--- src/rtl/ocp_arbiter2.sv ---
// rtl/ocp_arbiter2.sv - two-master OCP arbiter sharing one OCP slave
//
// Purpose: arbitrates between an instruction-fetch master (M0) and a data
// master (M1). It accepts one command at a time and registers it. It then
// replays the command to the slave until the slave accepts it. Read responses
// are routed back to the granted master. Only one transaction is outstanding
// at any time.
//
// Compile-time option: OCP_ARB_FIXED_PRIO_EN
//   defined   - M0 always wins contention
//   undefined - round-robin between M0 and M1 (default)
//
// Ports:
//   clk, rst            clock, asynchronous active-high reset
//   i_MxAddr/Cmd/Data/ByteEn   master x command inputs (x = 0, 1)
//   o_SxCmdAccept       command accepted for master x
//   o_SxData/Resp       read data / response returned to master x
//   o_MAddr/MCmd/MData/MByteEn command replayed to the slave
//   i_SCmdAccept        slave accepts the replayed command
//   i_SData/SResp       slave read data / response

`ifndef ADDR_WIDTH
`define ADDR_WIDTH 32
`endif
`ifndef DATA_WIDTH
`define DATA_WIDTH 32
`endif
`ifndef BEN_WIDTH
`define BEN_WIDTH 4
`endif

module ocp_arbiter2 (
   input  logic                   clk,
   input  logic                   rst,
   input  logic [`ADDR_WIDTH-1:0] i_M0Addr,
   input  logic [2:0]             i_M0Cmd,
   input  logic [`DATA_WIDTH-1:0] i_M0Data,
   input  logic [`BEN_WIDTH-1:0]  i_M0ByteEn,
   input  logic [`ADDR_WIDTH-1:0] i_M1Addr,
   input  logic [2:0]             i_M1Cmd,
   input  logic [`DATA_WIDTH-1:0] i_M1Data,
   input  logic [`BEN_WIDTH-1:0]  i_M1ByteEn,
   output logic                   o_S0CmdAccept,
   output logic [`DATA_WIDTH-1:0] o_S0Data,
   output logic [1:0]             o_S0Resp,
   output logic                   o_S1CmdAccept,
   output logic [`DATA_WIDTH-1:0] o_S1Data,
   output logic [1:0]             o_S1Resp,
   output logic [`ADDR_WIDTH-1:0] o_MAddr,
   output logic [2:0]             o_MCmd,
   output logic [`DATA_WIDTH-1:0] o_MData,
   output logic [`BEN_WIDTH-1:0]  o_MByteEn,
   input  logic                   i_SCmdAccept,
   input  logic [`DATA_WIDTH-1:0] i_SData,
   input  logic [1:0]             i_SResp
);

   localparam logic [2:0] CMD_IDLE  = 3'd0;
   localparam logic [2:0] CMD_WRITE = 3'd1;
   localparam logic [2:0] CMD_READ  = 3'd2;
   localparam logic [1:0] RESP_NULL = 2'd0;

   typedef enum logic [1:0] {
      ST_IDLE = 2'd0,
      ST_CMD  = 2'd1,
      ST_RESP = 2'd2
   } state_t;

   state_t                 state;
   state_t                 state_nxt;
   logic                   gp;        // granted port: 0 = M0, 1 = M1
   logic [`ADDR_WIDTH-1:0] lat_addr;
   logic [2:0]             lat_cmd;
   logic [`DATA_WIDTH-1:0] lat_data;
   logic [`BEN_WIDTH-1:0]  lat_ben;
   logic                   req0;
   logic                   req1;
   logic                   win0;
   logic                   win1;
`ifndef OCP_ARB_FIXED_PRIO_EN
   logic                   lg;        // last granted port
`endif

   // Only READ and WRITE count as requests; any other non-idle code stalls.
   assign req0 = (i_M0Cmd == CMD_READ) || (i_M0Cmd == CMD_WRITE);
   assign req1 = (i_M1Cmd == CMD_READ) || (i_M1Cmd == CMD_WRITE);

   // Arbitration only in IDLE. It is gated by rst so that no accept leaks out
   // while reset is held.
   always_comb begin
      win0 = 1'b0;
      win1 = 1'b0;
      if (state == ST_IDLE && !rst) begin
`ifdef OCP_ARB_FIXED_PRIO_EN
         win0 = req0;
         win1 = req1 && !req0;
`else
         if (req0 && req1) begin
            win0 = lg;
            win1 = !lg;
         end else begin
            win0 = req0;
            win1 = req1;
         end
`endif
      end
   end

   // State register
   always_ff @(posedge clk or posedge rst) begin
      if (rst) begin
         state <= ST_IDLE;
      end else begin
         state <= state_nxt;
      end
   end

   // Next-state logic
   always_comb begin
      state_nxt = state;
      case (state)
         ST_IDLE: begin
            if (win0 || win1) begin
               state_nxt = ST_CMD;
            end
         end
         ST_CMD: begin
            if (i_SCmdAccept) begin
               // Writes are posted: no response phase.
               state_nxt = (lat_cmd == CMD_READ) ? ST_RESP : ST_IDLE;
            end
         end
         ST_RESP: begin
            if (i_SResp != RESP_NULL) begin
               state_nxt = ST_IDLE;
            end
         end
         default: state_nxt = ST_IDLE;
      endcase
   end

   // Command latch and grant bookkeeping
   always_ff @(posedge clk or posedge rst) begin
      if (rst) begin
         gp       <= 1'b0;
         lat_addr <= '0;
         lat_cmd  <= CMD_IDLE;
         lat_data <= '0;
         lat_ben  <= '0;
`ifndef OCP_ARB_FIXED_PRIO_EN
         lg       <= 1'b1;             // M0 wins the first contention
`endif
      end else if (win0 || win1) begin
         gp       <= win1;
         lat_addr <= win1 ? i_M1Addr   : i_M0Addr;
         lat_cmd  <= win1 ? i_M1Cmd    : i_M0Cmd;
         lat_data <= win1 ? i_M1Data   : i_M0Data;
         lat_ben  <= win1 ? i_M1ByteEn : i_M0ByteEn;
`ifndef OCP_ARB_FIXED_PRIO_EN
         lg       <= win1;
`endif
      end
   end

   // Output logic
   always_comb begin
      o_S0CmdAccept = win0;
      o_S1CmdAccept = win1;
      o_S0Resp      = RESP_NULL;
      o_S1Resp      = RESP_NULL;
      o_S0Data      = '0;
      o_S1Data      = '0;
      o_MCmd        = CMD_IDLE;
      o_MAddr       = '0;
      o_MData       = '0;
      o_MByteEn     = '0;
      case (state)
         ST_CMD: begin
            o_MCmd    = lat_cmd;
            o_MAddr   = lat_addr;
            o_MData   = lat_data;
            o_MByteEn = lat_ben;
         end
         ST_RESP: begin
            // Response forwarding is combinational: no added latency.
            if (gp) begin
               o_S1Resp = i_SResp;
               o_S1Data = i_SData;
            end else begin
               o_S0Resp = i_SResp;
               o_S0Data = i_SData;
            end
         end
         default: ;
      endcase
   end

endmodule

--- config.mk ---
export PLATFORM = ihp-sg13g2
export DESIGN_NAME = ocp_arbiter2
export DESIGN_NICKNAME = d
export VERILOG_FILES = /design/src/rtl/ocp_arbiter2.sv
export SDC_FILE = /design/constraint.sdc
export NUM_CORES = 1
export LEC_CHECK = 0
export ABC_AREA = 1
export BUFFER_PORTS_ARGS = -buffer_cell sg13g2_buf_4
export CAP_MARGIN = 20
export CORE_UTILIZATION = 50
export CTS_BUF_LIST = sg13g2_buf_8 sg13g2_buf_16
export CTS_CLUSTER_DIAMETER = 40
export DETAILED_ROUTE_END_ITERATION = 8
export PLACE_DENSITY = 0.85
export SLEW_MARGIN = 5
export SYNTH_ARGS = -nofsm -noshare
export SYNTH_HDL_FRONTEND = slang
export SYNTH_SLANG_ARGS = --single-unit
--- constraint.sdc ---
create_clock -name clk -period 5.4 [get_ports clk]
set_input_delay 1.62 -clock clk [delete_from_list [all_inputs] [get_ports clk]]
set_output_delay 1.62 -clock clk [all_outputs]
set_load 0.05 [all_outputs]
--- ihp-sg13g2_excerpts/config.mk ---
# Excerpt of ihp-sg13g2/config.mk
# The design's config.mk overrides what is set with ?=.
export DONT_USE_CELLS += \
sg13g2_lgcp_1 \
sg13g2_sighold \
sg13g2_slgcp_1 \
sg13g2_dfrbp_2
export CORE_MARGIN ?= 17.5
export PLACE_DENSITY ?= 0.65
export MIN_ROUTING_LAYER    ?= Metal2
export MAX_ROUTING_LAYER    ?= Metal5
--- ihp-sg13g2_excerpts/tech.lef ---
# Excerpt of ihp-sg13g2/lef/sg13g2_tech.lef
LAYER Metal2
  TYPE ROUTING ;
  DIRECTION VERTICAL ;
  PITCH 0.48 ;
  WIDTH 0.20 ;
END Metal2
LAYER Metal3
  TYPE ROUTING ;
  DIRECTION HORIZONTAL ;
  PITCH 0.42 ;
  WIDTH 0.20 ;
END Metal3
LAYER Metal4
  TYPE ROUTING ;
  DIRECTION VERTICAL ;
  PITCH 0.48 ;
  WIDTH 0.20 ;
END Metal4
LAYER Metal5
  TYPE ROUTING ;
  DIRECTION HORIZONTAL ;
  PITCH 0.42 ;
  WIDTH 0.20 ;
END Metal5
# Excerpt of ihp-sg13g2/lef/sg13g2_stdcell.lef
SITE CoreSite
  CLASS CORE ;
  SIZE 0.48 BY 3.78 ;
END CoreSite
--- ihp-sg13g2_excerpts/setRC.tcl ---
# Excerpt of ihp-sg13g2/setRC.tcl
# kohm/um and pF/um, for estimates until the routed wires are extracted.
set_layer_rc -layer Metal2 -resistance 2.53519E-03 -capacitance 1.69121E-04
set_layer_rc -layer Metal3 -resistance 1.54329E-03 -capacitance 1.82832E-04
set_layer_rc -layer Metal4 -resistance 6.31424E-04 -capacitance 1.66454E-04
set_layer_rc -layer Metal5 -resistance 6.84051E-04 -capacitance 8.57431E-05
set_wire_rc -signal -resistance 2.07259E-03 -capacitance 1.73072E-04
set_wire_rc -clock -resistance 2.48603E-03 -capacitance 1.44812E-04
--- ihp-sg13g2_excerpts/cells.lib ---
/* An excerpt, not the whole library; the values are those that the flow read. Cells: for some kinds
   of gate, the type with the most instances after synthesis of run 1. Some cells of the worst setup
   path after synthesis of run 1 are included. Some of that path's arcs have their delay table, with
   only the index points near the path's slews and loads. Everything else is left out. */
/* ihp-sg13g2/lib/sg13g2_stdcell_typ_1p20V_25C.lib */
library (sg13g2_stdcell_typ_1p20V_25C) {
  delay_model : table_lookup;
  capacitive_load_unit (1,pf);
  leakage_power_unit : "1pW";
  time_unit : "1ns";
  voltage_unit : "1V";
  nom_temperature : 25;
  nom_voltage : 1.2;
  operating_conditions (sg13g2_stdcell_typ_1p20V_25C) {
    process : 1;
    temperature : 25;
    voltage : 1.2;
  }
  lu_table_template (TIMING_DELAY_7x7ds1) {
    variable_1 : input_net_transition;
    variable_2 : total_output_net_capacitance;
  }
  cell (sg13g2_buf_2) {
    area : 9.072;
    pin (X) {
      direction : "output";
      function : "A";
      timing () {
        related_pin : "A";
        timing_sense : positive_unate;
        timing_type : combinational;
        cell_rise (TIMING_DELAY_7x7ds1) {
          index_1 ("0.0186, 0.0966");
          index_2 ("0.0468, 0.078, 0.1296");
          values ( \
            "0.126202, 0.169967, 0.241918", \
            "0.164723, 0.20844, 0.280341" \
          );
        }
      }
    }
    pin (A) {
      direction : "input";
      capacitance : 0.00261926;
    }
  }
  cell (sg13g2_dfrbpq_1) {
    area : 48.9888;
    cell_leakage_power : 510.516;
    pin (Q) {
      direction : "output";
      function : "IQ";
    }
    pin (CLK) {
      direction : "input";
      capacitance : 0.00276968;
    }
    pin (D) {
      direction : "input";
      capacitance : 0.00141962;
    }
    pin (RESET_B) {
      direction : "input";
      capacitance : 0.00508666;
    }
    ff (IQ,IQN) {
      clear : "RESET_B'";
      clocked_on : "CLK";
      next_state : "D";
    }
  }
  cell (sg13g2_inv_1) {
    area : 5.4432;
    cell_leakage_power : 63.0032;
    pin (Y) {
      direction : "output";
      function : "!(A)";
    }
    pin (A) {
      direction : "input";
      capacitance : 0.00286745;
    }
  }
  cell (sg13g2_inv_4) {
    area : 10.8864;
    pin (Y) {
      direction : "output";
      function : "!(A)";
      timing () {
        related_pin : "A";
        timing_sense : negative_unate;
        timing_type : combinational;
        cell_rise (TIMING_DELAY_7x7ds1) {
          index_1 ("0.0186, 0.0966");
          index_2 ("0.001, 0.0936, 0.156");
          values ( \
            "0.01671, 0.0844096, 0.127816", \
            "0.031066, 0.126824, 0.17191" \
          );
        }
      }
    }
    pin (A) {
      direction : "input";
      capacitance : 0.0112211;
    }
  }
  cell (sg13g2_nand2_1) {
    area : 7.2576;
    cell_leakage_power : 81.2456;
    pin (Y) {
      direction : "output";
      function : "!(A*B)";
    }
    pin (A) {
      direction : "input";
      capacitance : 0.00288593;
    }
    pin (B) {
      direction : "input";
      capacitance : 0.00297812;
    }
  }
  cell (sg13g2_nand2_2) {
    area : 10.8864;
    pin (Y) {
      direction : "output";
      function : "!(A*B)";
      timing () {
        related_pin : "A";
        timing_sense : negative_unate;
        timing_type : combinational;
        cell_fall (TIMING_DELAY_7x7ds1) {
          index_1 ("0.0186, 0.0966");
          index_2 ("0.001, 0.0468");
          values ( \
            "0.027759, 0.128487", \
            "0.0486642, 0.169885" \
          );
        }
      }
    }
    pin (A) {
      direction : "input";
      capacitance : 0.00559162;
    }
    pin (B) {
      direction : "input";
      capacitance : 0.00571313;
    }
  }
  cell (sg13g2_nor2_1) {
    area : 7.2576;
    cell_leakage_power : 82.9235;
    pin (Y) {
      direction : "output";
      function : "!(A+B)";
    }
    pin (A) {
      direction : "input";
      capacitance : 0.00304068;
    }
    pin (B) {
      direction : "input";
      capacitance : 0.00291906;
    }
  }
  cell (sg13g2_nor2b_2) {
    area : 12.7008;
    pin (Y) {
      direction : "output";
      function : "!(A+!B_N)";
      timing () {
        related_pin : "B_N";
        timing_sense : positive_unate;
        timing_type : combinational;
        cell_rise (TIMING_DELAY_7x7ds1) {
          index_1 ("0.0186, 0.0966");
          index_2 ("0.001, 0.0468, 0.078");
          values ( \
            "0.0785573, 0.213982, 0.30378", \
            "0.116584, 0.252127, 0.34221" \
          );
        }
      }
    }
    pin (A) {
      direction : "input";
      capacitance : 0.00567165;
    }
    pin (B_N) {
      direction : "input";
      capacitance : 0.00268047;
    }
  }
}
* Yosys cells after proc, flatten, opt, wreduce, memory -nomap -nowiden
Index checks and enable logic that the tools add are counted.
** Word-level totals
- Flip-flop bits (word level) :: 75
- Latch bits :: 0
- Bits in writable memories :: 0
- Memory bits (read-only) :: 0
- Input port bits :: 179
- Output and inout port bits :: 141
- Memories :: 0
** Cells by class
- Add/sub/neg operators :: 0
- Multipliers :: 0
- Div/mod/pow operators :: 0
- Magnitude comparators :: 0
- Eq/ne operators :: 10
- Shifts and indexed selects :: 0
- Multiplexer cells :: 25
- Bitwise gates (word level) :: 0
- Reductions and logical operators :: 10
** Operators by type and width (number)
- $mux W32 :: 8
- $mux W2 :: 8
- $eq A3 B2 Y1 const B :: 3
- $mux W4 :: 2
- $eq A3 B1 Y1 const B :: 2
- $mux W3 :: 2
- $pmux W2 S3 :: 1
- $mux W1 :: 4
- $ne A2 B2 Y1 const B :: 2
- $logic_or A1 B1 Y1 :: 3
- $reduce_and A3 Y1 :: 1
- $eq A2 B1 Y1 const B :: 1
- $eq A2 B2 Y1 const B :: 1
- $logic_and A1 B1 Y1 :: 2
- $logic_not A1 Y1 :: 2
- $logic_not A2 Y1 :: 1
- $ne A2 B1 Y1 const B :: 1
- $reduce_bool A2 Y1 :: 1

* Longest topological paths before layout
Gate-level depths: netlist of run 1.
- Depth in word-level cells :: 8
- Depth in mapped cells :: 10
- Mapped depth without buffers :: 8

* Worst setup path after synthesis of run 1
Ideal clock, no wire load.
- Kind :: input to output
- Start :: in rst
- End :: out o_S1CmdAccept
- Data arrival time :: 2.156 ns
- Required time :: 3.780 ns
- Path slack :: 1.624 ns
- Stages on the path :: 5
- Path buffers :: 1
- Cells stage by stage :: nor3_2 nor2b_2 nand2_2 inv_4 buf_2
** Between the ends
- Cells in the longest elaborated chain, start to end :: 3
** RTL lines
- start: declaration :: line 34 : input logic rst,
- $logic_not A1 Y1 (no source line)
- $logic_and A1 B1 Y1 :: line 93 : if (state == ST_IDLE && !rst) begin
- $mux W1 :: line 93
- end: declaration :: line 46 : output logic o_S1CmdAccept,
Every way passes these cells.

* Worst setup path in the final report of run 1
- Start :: in rst
- End :: out o_S0CmdAccept
** Between the ends
- Cells in the longest elaborated chain, start to end :: 3
** RTL lines
- $logic_not A1 Y1 (no source line)
- $logic_and A1 B1 Y1 :: line 93
- $mux W1 :: line 93
- end: declaration :: line 43 : output logic o_S0CmdAccept,
Every way passes these cells.

* Cells and area after synthesis of run 1, for the excerpt's cell types
** Cells by type
- nand2_1 :: number 140, area of all instances 1016.1 um^2
- nand2_2 :: number 80, area of all instances 870.9 um^2
- dfrbpq_1 :: number 75, area of all instances 3674.2 um^2
- nor2_1 :: number 75, area of all instances 544.3 um^2
- inv_1 :: number 48, area of all instances 261.3 um^2
- buf_2 :: number 5, area of all instances 45.4 um^2
- nor2b_2 :: number 1, area of all instances 12.7 um^2
- inv_4 :: number 1, area of all instances 10.9 um^2
- types not in the excerpt (15) :: number 191, area of all instances 2166.4 um^2
- all cells :: number 616, area of all instances 8602.1 um^2

* Cell delays on the worst setup path before layout of run 1
Ideal clock, no wire load.
** Launch
- Kind :: input to output
- Input arrival :: 1.6200 ns
** Arcs
- nor3_2 :: arc C -> Y, transitions fall -> rise, slew at the input 0.0000 ns, output load 0.0087 pF, cell delay 0.0755 ns
- nor2b_2 :: arc B_N -> Y, transitions rise -> rise, slew at the input 0.0933 ns, output load 0.0115 pF, cell delay 0.1461 ns
- nand2_2 :: arc A -> Y, transitions rise -> fall, slew at the input 0.0697 ns, output load 0.0198 pF, cell delay 0.0884 ns
- inv_4 :: arc A -> Y, transitions fall -> rise, slew at the input 0.0769 ns, output load 0.0220 pF, cell delay 0.0476 ns
- buf_2 :: arc A -> X, transitions rise -> rise, slew at the input 0.0397 ns, output load 0.0764 pF, cell delay 0.1781 ns
** At the end point
- Data arrival time :: 2.1556 ns
- Required time :: 3.7800 ns
- Path slack :: 1.6244 ns

==> results of run 1 <==
tightest hold or removal path: cells and delay by family (launching register included):
family | cells | cell delay [ns]
buffers and inverters | 1 | 0.04
AND/OR/NAND/NOR | 1 | 0.04
flip-flops | 1 | 0.17
cells by family (layout without fill, tap and decap cells):
family,after synthesis,after routing
flops,75,75
simple gates,449,449
buf+inv,88,455
compound gates,4,4
power by group:
group	internal, mW	switching [mW]	total [mW]
registers	1.03	0.0792	1.11
clock network	0.445	0.188	0.634
logic	0.351	0.407	0.757
sequential cells by signal, indices dropped and copies added, names as in the netlist:
| signal | count |
|---|---|
| lat_addr | 32 |
| lat_ben | 4 |
| gp | 1 |
| state | 2 |
| lat_cmd | 3 |
| lg | 1 |
| lat_data | 32 |
synthesized netlist by cell type:
cell type    n  area, um2
nand2_1    140       1020
nand2_2     80        871
nand3_1     76        689
dfrbpq_1    75       3670
nor2_1      75        544
nor2b_1     69        626
inv_1       48        261
buf_1       16        116
buf_16       9        408
buf_8        6        142
buf_2        5       45.4
nand2b_1     3       27.2
a21oi_1      2       18.1
nor3_1       2       18.1
o21ai_1      2       18.1
buf_4        1       14.5
inv_16       1       34.5
inv_4        1       10.9
inv_8        1       18.1
nor2b_2      1       12.7
nor3_2       1       16.3
nor4_1       1       10.9
or2_1        1       9.07
layer usage:
| layer | global-route usage | routed length [um] | up-vias |
|---|---|---|---|
| Metal5 | 0 | 0 | - |
| Metal2 | 0.305 | 12900 | 2197 |
| Metal3 | 0.220 | 13300 | 75 |
| Metal1 | - | - | 2663 |
| Metal4 | 0.00296 | 393 | 0 |
layout make-up:
| cell class | instances | area share |
|---|---|---|
| clock buffers | 17 | 0.0545 |
| inverters | 51 | 0.0236 |
| clock inverters | 5 | 0.00198 |
| multi-input cells | 453 | 0.282 |
| flip-flops and latches | 75 | 0.267 |
| repair buffers | 382 | 0.370 |
how the worst max path moves through the flow:
stage | slack [ns] | depth (start not counted) | from | endpoint
floorplan | 1.62 | 5 | rst | o_S1CmdAccept
global placement | 1.51 | 7 | i_M0Cmd[0] | o_S0CmdAccept
detailed placement | 1.48 | 7 | rst | o_S0CmdAccept
CTS | 1.48 | 7 | rst | o_S0CmdAccept
global route | 1.42 | 7 | rst | o_S0CmdAccept
finish | 1.47 | 7 | rst | o_S0CmdAccept
per-stage QoR:
step | worst slack [ns] | hold slack [ns] | util | instance area (um2)
detailed placement | 1.48 | 0.276 | 0.773 | 13000
global placement | 1.51 | 0.281 | 0.773 | 13000
CTS | 1.48 | 0.285 | 0.819 | 13700
finish | 1.47 | 0.285 | 0.819 | 13700
floorplan | 1.62 | 0.265 | - | 8600
global route | 1.42 | 0.304 | 0.819 | 13700
cell usage in the layout, fill, tap and decap left out:
| cell type | count |
|---|---|
| a21oi_1 | 2 |
| buf_1 | 63 |
| buf_16 | 16 |
| buf_4 | 319 |
| buf_8 | 1 |
| dfrbpq_1 | 75 |
| inv_1 | 53 |
| inv_16 | 1 |
| inv_4 | 1 |
| inv_8 | 1 |
| nand2_1 | 140 |
| nand2_2 | 80 |
| nand2b_1 | 3 |
| nand3_1 | 76 |
| nor2_1 | 75 |
| nor2b_1 | 69 |
| nor2b_2 | 1 |
| nor3_1 | 2 |
| nor3_2 | 1 |
| nor4_1 | 1 |
| o21ai_1 | 2 |
| or2_1 | 1 |
==> run_results.csv, run 1 <==
group,metric,value,unit
global_routing,grt_max_degree,17,
global_routing,grt_remaining_overflow,0,
global_routing,grt_pass1_wl,39900,um
cts,cts-root-buf,"buf_8",
drt,drc,0,
global_routing,grt_pass1_vias,5273,
min_path,holdPathEnd,"lat_cmd[2]",
synth,synth_seq_cells,75,
synth,ys_types,23,
placement,place_congestion,0.642,
min_path,holdPathStages,2,
cts,htree_levels,4,
worst_setup_path,startpoint_type,"input pin",
worst_setup_path,rr_startpoint,"state[0]",
timing,hold_violations,0,
die,start_util,0.513,
outcome,failed_checks,"fanout limit",
final_layout,multi_input_area,3880,um2
final_layout,regArea,3670,um2
global_routing,track_usage,0.130,
synth,synth_warnings,1,
die,die-area,27600,um2
power,max-vdd-ir-drop,2.78,mV
worst_setup_path,reg2reg_depth,11,
cts,clk_latency,0.29,ns
synth,syn_inst,616,
timing,relSlewSlack,0.899,
cts,cts_made_buffers,17,
worst_setup_path,r2r_slack,3.59,ns
synth,synth_seq_area_share,0.427,
timing,fin_skew,0.00743,ns
synth,synth_xor_area_frac,0,
synth,synth_area,8600,um2
cts,cts_sinks,75,
final_layout,n_antenna_cell,0,
die,tap_cells,0,
worst_setup_path,crit_path_top_delay_cell,"nand3_1",
die,placementRows,34,
placement,dp.cells,961,
worst_setup_path,critPathBufInv,4,
synth,synth_comb_area_leader,"simple AND/OR/NAND/NOR gates",
drt,ant_nets,0,
placement,dp_hpwl,23200,um
cts,postCtsSetupBuffers,0,
cts,hold_buffers,0,
die,die_w,166,um
timing,tns,0,ns
final_layout,nNetsFinal,1159,
cts,ctsResizeCount,0,
worst_setup_path,critical_path_arrival,2.31,ns
final_layout,final_cells,983,
power,pwr_density_cell,182,nW/um2
synth,synth_mux_area_frac,0,
timing,finalMaxSlewViolations,0,
final_layout,drive_above_1_share,0.428,
drt,first_pass_iters,5,
drt,via_per_inst,5.02,
final_layout,fillers,660,
worst_setup_path,required,3.78,ns
synth,synth-compound-area-share,0.00422,
worst_setup_path,crit_family,"simple AND/OR/NAND/NOR gates",
synth,post_synth.cell_area_avg,14.0,um2
worst_setup_path,r2r-end,"lat_data[15]",
worst_setup_path,path_cells,"buf_4, nor3_2, nand3_1, inv_1, nand2_2, inv_8, buf_4",
cts,clk_pin_slew,0.03,ns
drt,wl,26600,um
min_path,hold_start,"lat_cmd[2]",
worst_setup_path,critPathMaxStageDelay,0.18,ns
final_layout,area_growth,59.7,%
timing,max_freq,254,MHz
job,cap_violations,0,
global_routing,antenna_found_initial,0,
cts,ctsLongestPathBuffers,2,
die,die_y,166,um
drt,wire_per_inst,27.1,um
placement,io_buffers,319,
die,core,16800,um2
worst_setup_path,path_max_fanout,7,
drt,first_iter_violations,271,
worst_setup_path,endpoint_kind,"output pin",
power,p_total,2.50,mW
timing,tightestPinTransition,0.253,ns
timing,drv_fanout,1,
synth,syn_nets,795,
synth,synthSimpleGateAreaFrac,0.447,
cts,cts_tree,"done",
timing,period_minus_slack,3.93,ns
worst_setup_path,path_common_cell,"buf_4",
worst_setup_path,crit_type,"in2out",
timing,fin_crit_sh,0.729,
die,ios,320,
drt,vias,4935,
min_path,hp-class,"reg2reg",
outcome,status,"complete, but fails checks",
timing,rsz0062_at_grt,"no",
timing,setup_violations,0,
power,power_leakage,344,nW
(Power assumes the default switching activity.)
==> run 2: changes to the inputs <==
- ABC_AREA: 1 -> 0
- CORE_UTILIZATION: 50 -> 45
- PLACE_DENSITY: 0.85 -> 0.79
- clock period: 5.4 -> 4.1 ns (I/O delays scaled with it)
==> run_results.csv, run 2 <==
group,metric,value,unit
final_layout,nNetsFinal,1033,
final_layout,final_cell_mix,"319 x buf_4, 138 x and2_1, 136 x nand2_1",
timing,rsz0062_at_grt,"no",
placement,pre_cts_slack,0.766,ns
drt,vias,4666,
synth,synth_top_area_cell,"dfrbpq_1",
worst_setup_path,required,2.87,ns
drt,first_iter_violations,256,
power,max-vdd-ir-drop,7.40,mV
cts,hold_buffers,0,
timing,hold_ws,0.282,ns
final_layout,largestRegisters,"lat_addr x32, lat_data x32, lat_ben x4",
global_routing,grt_remaining_overflow,0,
global_routing,antenna_found_initial,0,
drt,first_pass_iters,4,
final_layout,drive_above_1_share,0.394,
synth,synth_area_leaders,"dfrbpq_1 47%, and2_1 16%, nand2_1 13%",
synth,synthTopCellsByCount,"138 x and2_1, 136 x nand2_1, 75 x dfrbpq_1",
drt,drc,0,
final_layout,final_common_cell,"buf_4",
drt,via_per_inst,5.44,
global_routing,grt_max_degree,17,
synth,ys_types,22,
synth,synthFlopType,"dfrbpq_1",
die,core,17000,um2
power,pwr_density_cell,238,nW/um2
synth,synth_seq_cells,75,
cts,clk_pin_slew,0.03,ns
timing,drv_fanout,1,
timing,tightestPinTransition,0.341,ns
timing,hold_violations,0,
worst_setup_path,path_max_fanout,5,
die,die_y,167,um
timing,relSlewSlack,0.864,
die,tap_cells,0,
die,placementRows,34,
synth,synth_seq_area_share,0.466,
synth,synthMostInstantiatedCell,"and2_1",
final_layout,n_antenna_cell,0,
synth,yosys.area.top_type_share,0.466,
die,start_util,0.465,
final_layout,final_cells,857,
cts,cts-root-buf,"buf_8",
cts,cts_sinks,75,
die,die-area,28000,um2
drt,wl,25700,um
timing,fin_skew,0.00430,ns
timing,finalMaxSlewViolations,0,
synth,synth_warnings,1,
timing,tns,0,ns
job,cap_violations,0,
placement,dp_hpwl,22000,um
cts,clk_latency,0.29,ns
worst_setup_path,startpoint_type,"input pin",
cts,cts_tree,"done",
synth,post_synth.cell_area_avg,15.7,um2
min_path,hp-class,"reg2reg",
timing,setup_violations,0,
synth,syn_inst,501,
worst_setup_path,endpoint_kind,"output pin",
worst_setup_path,critical_path_arrival,2.12,ns
timing,fin_ws,0.752,ns
cts,postCtsSetupBuffers,0,
outcome,failed_checks,"fanout limit",
global_routing,track_usage,0.123,
drt,ant_nets,0,
die,die_w,167,um
final_layout,area_growth,63.7,%
cts,ctsResizeCount,0,
cts,htree_levels,4,
final_layout,fillers,747,
die,ios,320,
placement,place_congestion,0.623,
worst_setup_path,crit_type,"in2out",
cts,ctsLongestPathBuffers,2,
cts,cts_made_buffers,17,
placement,io_buffers,319,
outcome,status,"complete, but fails checks",
synth,syn_nets,680,
power,p_total,3.07,mW
power,power_leakage,392,nW
synth,synth_area,7880,um2
timing,period_minus_slack,3.35,ns
drt,wire_per_inst,30.0,um
global_routing,grt_pass1_vias,4958,
global_routing,grt_pass1_wl,37800,um
placement,dp.cells,835,
timing,max_freq,299,MHz
timing,fin_crit_sh,0.817,
[run 2: cell types whose count changed after synthesis, sizes merged, moves of 6 or more]
cell and change:
nor2 -70, inv -46, buf +7, nand2b +6, nand3 -76, nor2b -68
a22oi +71, and2 +138, nand2 -84
[run 2: logic make-up after synthesis]
group,share of synthesized area
xor+xnor,0.00368
flops,0.466
buf+inv,0.107
simple gates,0.313
compound gates,0.110
[run 2: metrics by stage]
step / cell area, um2 / utilization
3_3_place_gp: 12100 / 0.715
6_report: 12900 / 0.760
5_1_grt: 12900 / 0.760
2_1_floorplan: 7880 / -
3_5_place_dp: 12100 / 0.715
4_1_cts: 12900 / 0.760
[run 2: layout make-up]
class	count	area (um2)	area share
inverters	5	27.2	0.00211
clock buffers	17	749	0.0581
multi-input cells	377	3360	0.261
clock inverters	5	27.2	0.00211
flip-flops and latches	75	3670	0.285
repair buffers	378	5060	0.392
[run 2: worst paths after layout]
kind,startpoint,to,slack [ns],depth (start not counted)
min in group asynchronous,rst,gp,1.26,2
min,lat_cmd[2],lat_cmd[2],0.28,1
max in group asynchronous,rst,lat_data[1],2.03,5
max reg2reg,state[1],lat_addr[13],2.41,7
max,rst,o_S1CmdAccept,0.75,5
min reg2reg,lat_cmd[2],lat_cmd[2],0.28,1
[run 2: per-layer routing]
| metal | routed length, um | part of all wire | track usage | up-vias |
|---|---|---|---|---|
| Metal1 | - | - | - | 2425 |
| Metal2 | 12500 | 0.49 | 0.289 | 2113 |
| Metal3 | 12600 | 0.49 | 0.206 | 112 |
| Metal4 | 395 | 0.015 | 0.000813 | 16 |
| Metal5 | 192 | 0.0075 | 0.00277 | - |
[run 2: report_power, final]
| group | internal, mW | switching (mW) |
|---|---|---|
| combinational | 0.360 | 0.453 |
| clock | 0.586 | 0.246 |
| sequential | 1.34 | 0.0870 |
| total | 2.28 | 0.785 |
[run 2: critical path, stage by stage]
cell	delay [ns]
buf_4	0.07
or4_1	0.20
a221oi_1	0.24
buf_1	0.21
buf_4	0.16
==> run 3: changes to the inputs <==
- ABC_AREA: 0 -> 1
- CORE_UTILIZATION: 45 -> 42
- PLACE_DENSITY: 0.79 -> 0.75
- clock period: 4.1 -> 3 ns (I/O delays scaled with it)
==> run_results.csv, run 3 (synthesis results as in run 1) <==
group,metric,value,unit
final_layout,fillers,986,
worst_setup_path,required,2.10,ns
placement,dp.cells,960,
final_layout,regArea,3670,um2
timing,setup_violations,0,
worst_setup_path,crit_start,"state[1]",
cts,hold_buffers,0,
worst_setup_path,endpoint_kind,"output pin",
timing,relSlewSlack,0.899,
min_path,hp-class,"reg2reg",
timing,hold_violations,0,
timing,tightestPinTransition,0.252,ns
global_routing,grt_pass1_wl,38700,um
final_layout,final_util,0.689,
cts,ctsResizeCount,0,
cts,clk_pin_slew,0.03,ns
cts,cts-root-buf,"buf_8",
cts,htree_levels,4,
final_layout,n_antenna_cell,0,
die,start_util,0.431,
die,die_y,178,um
timing,max_freq,403,MHz
min_path,hold_start,"lat_cmd[2]",
global_routing,antenna_found_initial,0,
final_layout,largestRegisters,"lat_addr x32, lat_data x32, lat_ben x4",
timing,finalMaxSlewViolations,0,
power,pwr_density_cell,325,nW/um2
cts,cts_tree,"done",
die,die-area,31700,um2
global_routing,grt_pass1_vias,5325,
final_layout,final_cells,982,
timing,drv_fanout,1,
outcome,failed_checks,"fanout limit",
drt,vias,4876,
placement,io_buffers,319,
cts,ctsLongestPathBuffers,2,
worst_setup_path,critical_path_arrival,1.58,ns
drt,via_per_inst,4.97,
die,ios,320,
drt,drt-metal2-wl,12800,um
timing,fin_skew,0.00293,ns
final_layout,area_growth,59.7,%
power,power_leakage,522,nW
outcome,status,"complete, but fails checks",
drt,wl,26300,um
drt,route.metal4.wl,106,um
final_layout,multi_input_area,3880,um2
worst_setup_path,crit_type,"reg2out",
placement,place_congestion,0.621,
die,core,19900,um2
final_layout,drive_above_1_share,0.432,
drt,first_iter_violations,229,
placement,dp_hpwl,23100,um
die,tap_cells,0,
global_routing,grt_remaining_overflow,0,
power,max-vdd-ir-drop,4.79,mV
final_layout,final_cell_mix,"319 x buf_4, 140 x nand2_1, 80 x nand2_2",
worst_setup_path,rr_startpoint,"state[0]",
timing,tns,0,ns
timing,period_minus_slack,2.48,ns
worst_setup_path,path_max_fanout,8,
cts,cts_sinks,75,
worst_setup_path,startpoint_type,"flip-flop",
drt,wire_per_inst,26.8,um
drt,first_pass_iters,4,
global_routing,track_usage,0.110,
timing,fin_crit_sh,0.827,
final_layout,nNetsFinal,1158,
cts,clk_latency,0.29,ns
die,die_w,178,um
cts,cts_made_buffers,17,
drt,wl_metal3,13400,um
drt,drc,0,
timing,rsz0062_at_grt,"no",
drt,ant_nets,0,
die,placementRows,37,
final_layout,final_common_cell,"buf_4",
global_routing,grt_max_degree,17,
job,cap_violations,0,
cts,postCtsSetupBuffers,0,
==> run 3: changes by cell type in the layout (fill, tap and decap cells not counted), moves of 3 or more <==
cell      delta
nor2b_1     +67
nand2_1      +4
nand2_2     +80
a21o_1       -3
and2_1     -138
buf_2        +3
a22oi_1     -71
nor2_1      +70
nand2b_1     -6
inv_1       +43
nand3_1     +76
==> run 3: final cells by class <==
cell class,instances,share of cell area
inverter,51,0.0236
timing repair buffer,381,0.370
multi-input combinational,453,0.282
clock buffer,17,0.0545
clock inverter,5,0.00198
sequential,75,0.267
==> run 3: worst paths after layout <==
check                                to  slack [ns]  depth (start not counted)
setup / recovery             o_MData[0]        0.52                          6
hold / removal               lat_cmd[2]        0.29                          2
setup reg to reg           lat_addr[31]        1.27                         11
hold reg to reg              lat_cmd[2]        0.29                          2
max in group asynchronous   lat_addr[7]        1.44                          5
min in group asynchronous    lat_cmd[0]        0.99                          2
==> run 3: critical path, cell delays in order, from the launching register on <==
cell	delay (ns)
dfrbpq_1	0.21
nand2b_1	0.26
buf_1	0.20
buf_1	0.18
buf_1	0.18
nor2b_1	0.11
buf_4	0.15
==> run 3: power by group <==
group	internal [mW]	total [mW]	switching [mW]
registers	1.85	1.99	0.145
logic	0.632	1.35	0.716
clock network	0.801	1.13	0.326
total	3.28	4.47	1.19
==> run 3: metal layers <==
metal / part of all wire / GRT usage / up-vias
Metal5: 0 / 0 / -
Metal4: 0.0040 / 0 / 0
Metal3: 0.51 / 0.196 / 27
Metal2: 0.49 / 0.246 / 2184
Metal1: - / - / 2665
==> run 3: metrics by stage <==
stage | power, mW | setup slack (ns) | hold slack [ns] | instance area (um2)
after global placement | 3.33 | 0.554 | 0.281 | 13000
after detailed placement | 3.36 | 0.525 | 0.289 | 13000
after global routing | 4.65 | 0.358 | 0.326 | 13700
final | 4.47 | 0.518 | 0.293 | 13700
after CTS | 4.50 | 0.479 | 0.297 | 13700
after floorplan | 2.89 | 0.588 | 0.265 | 8600
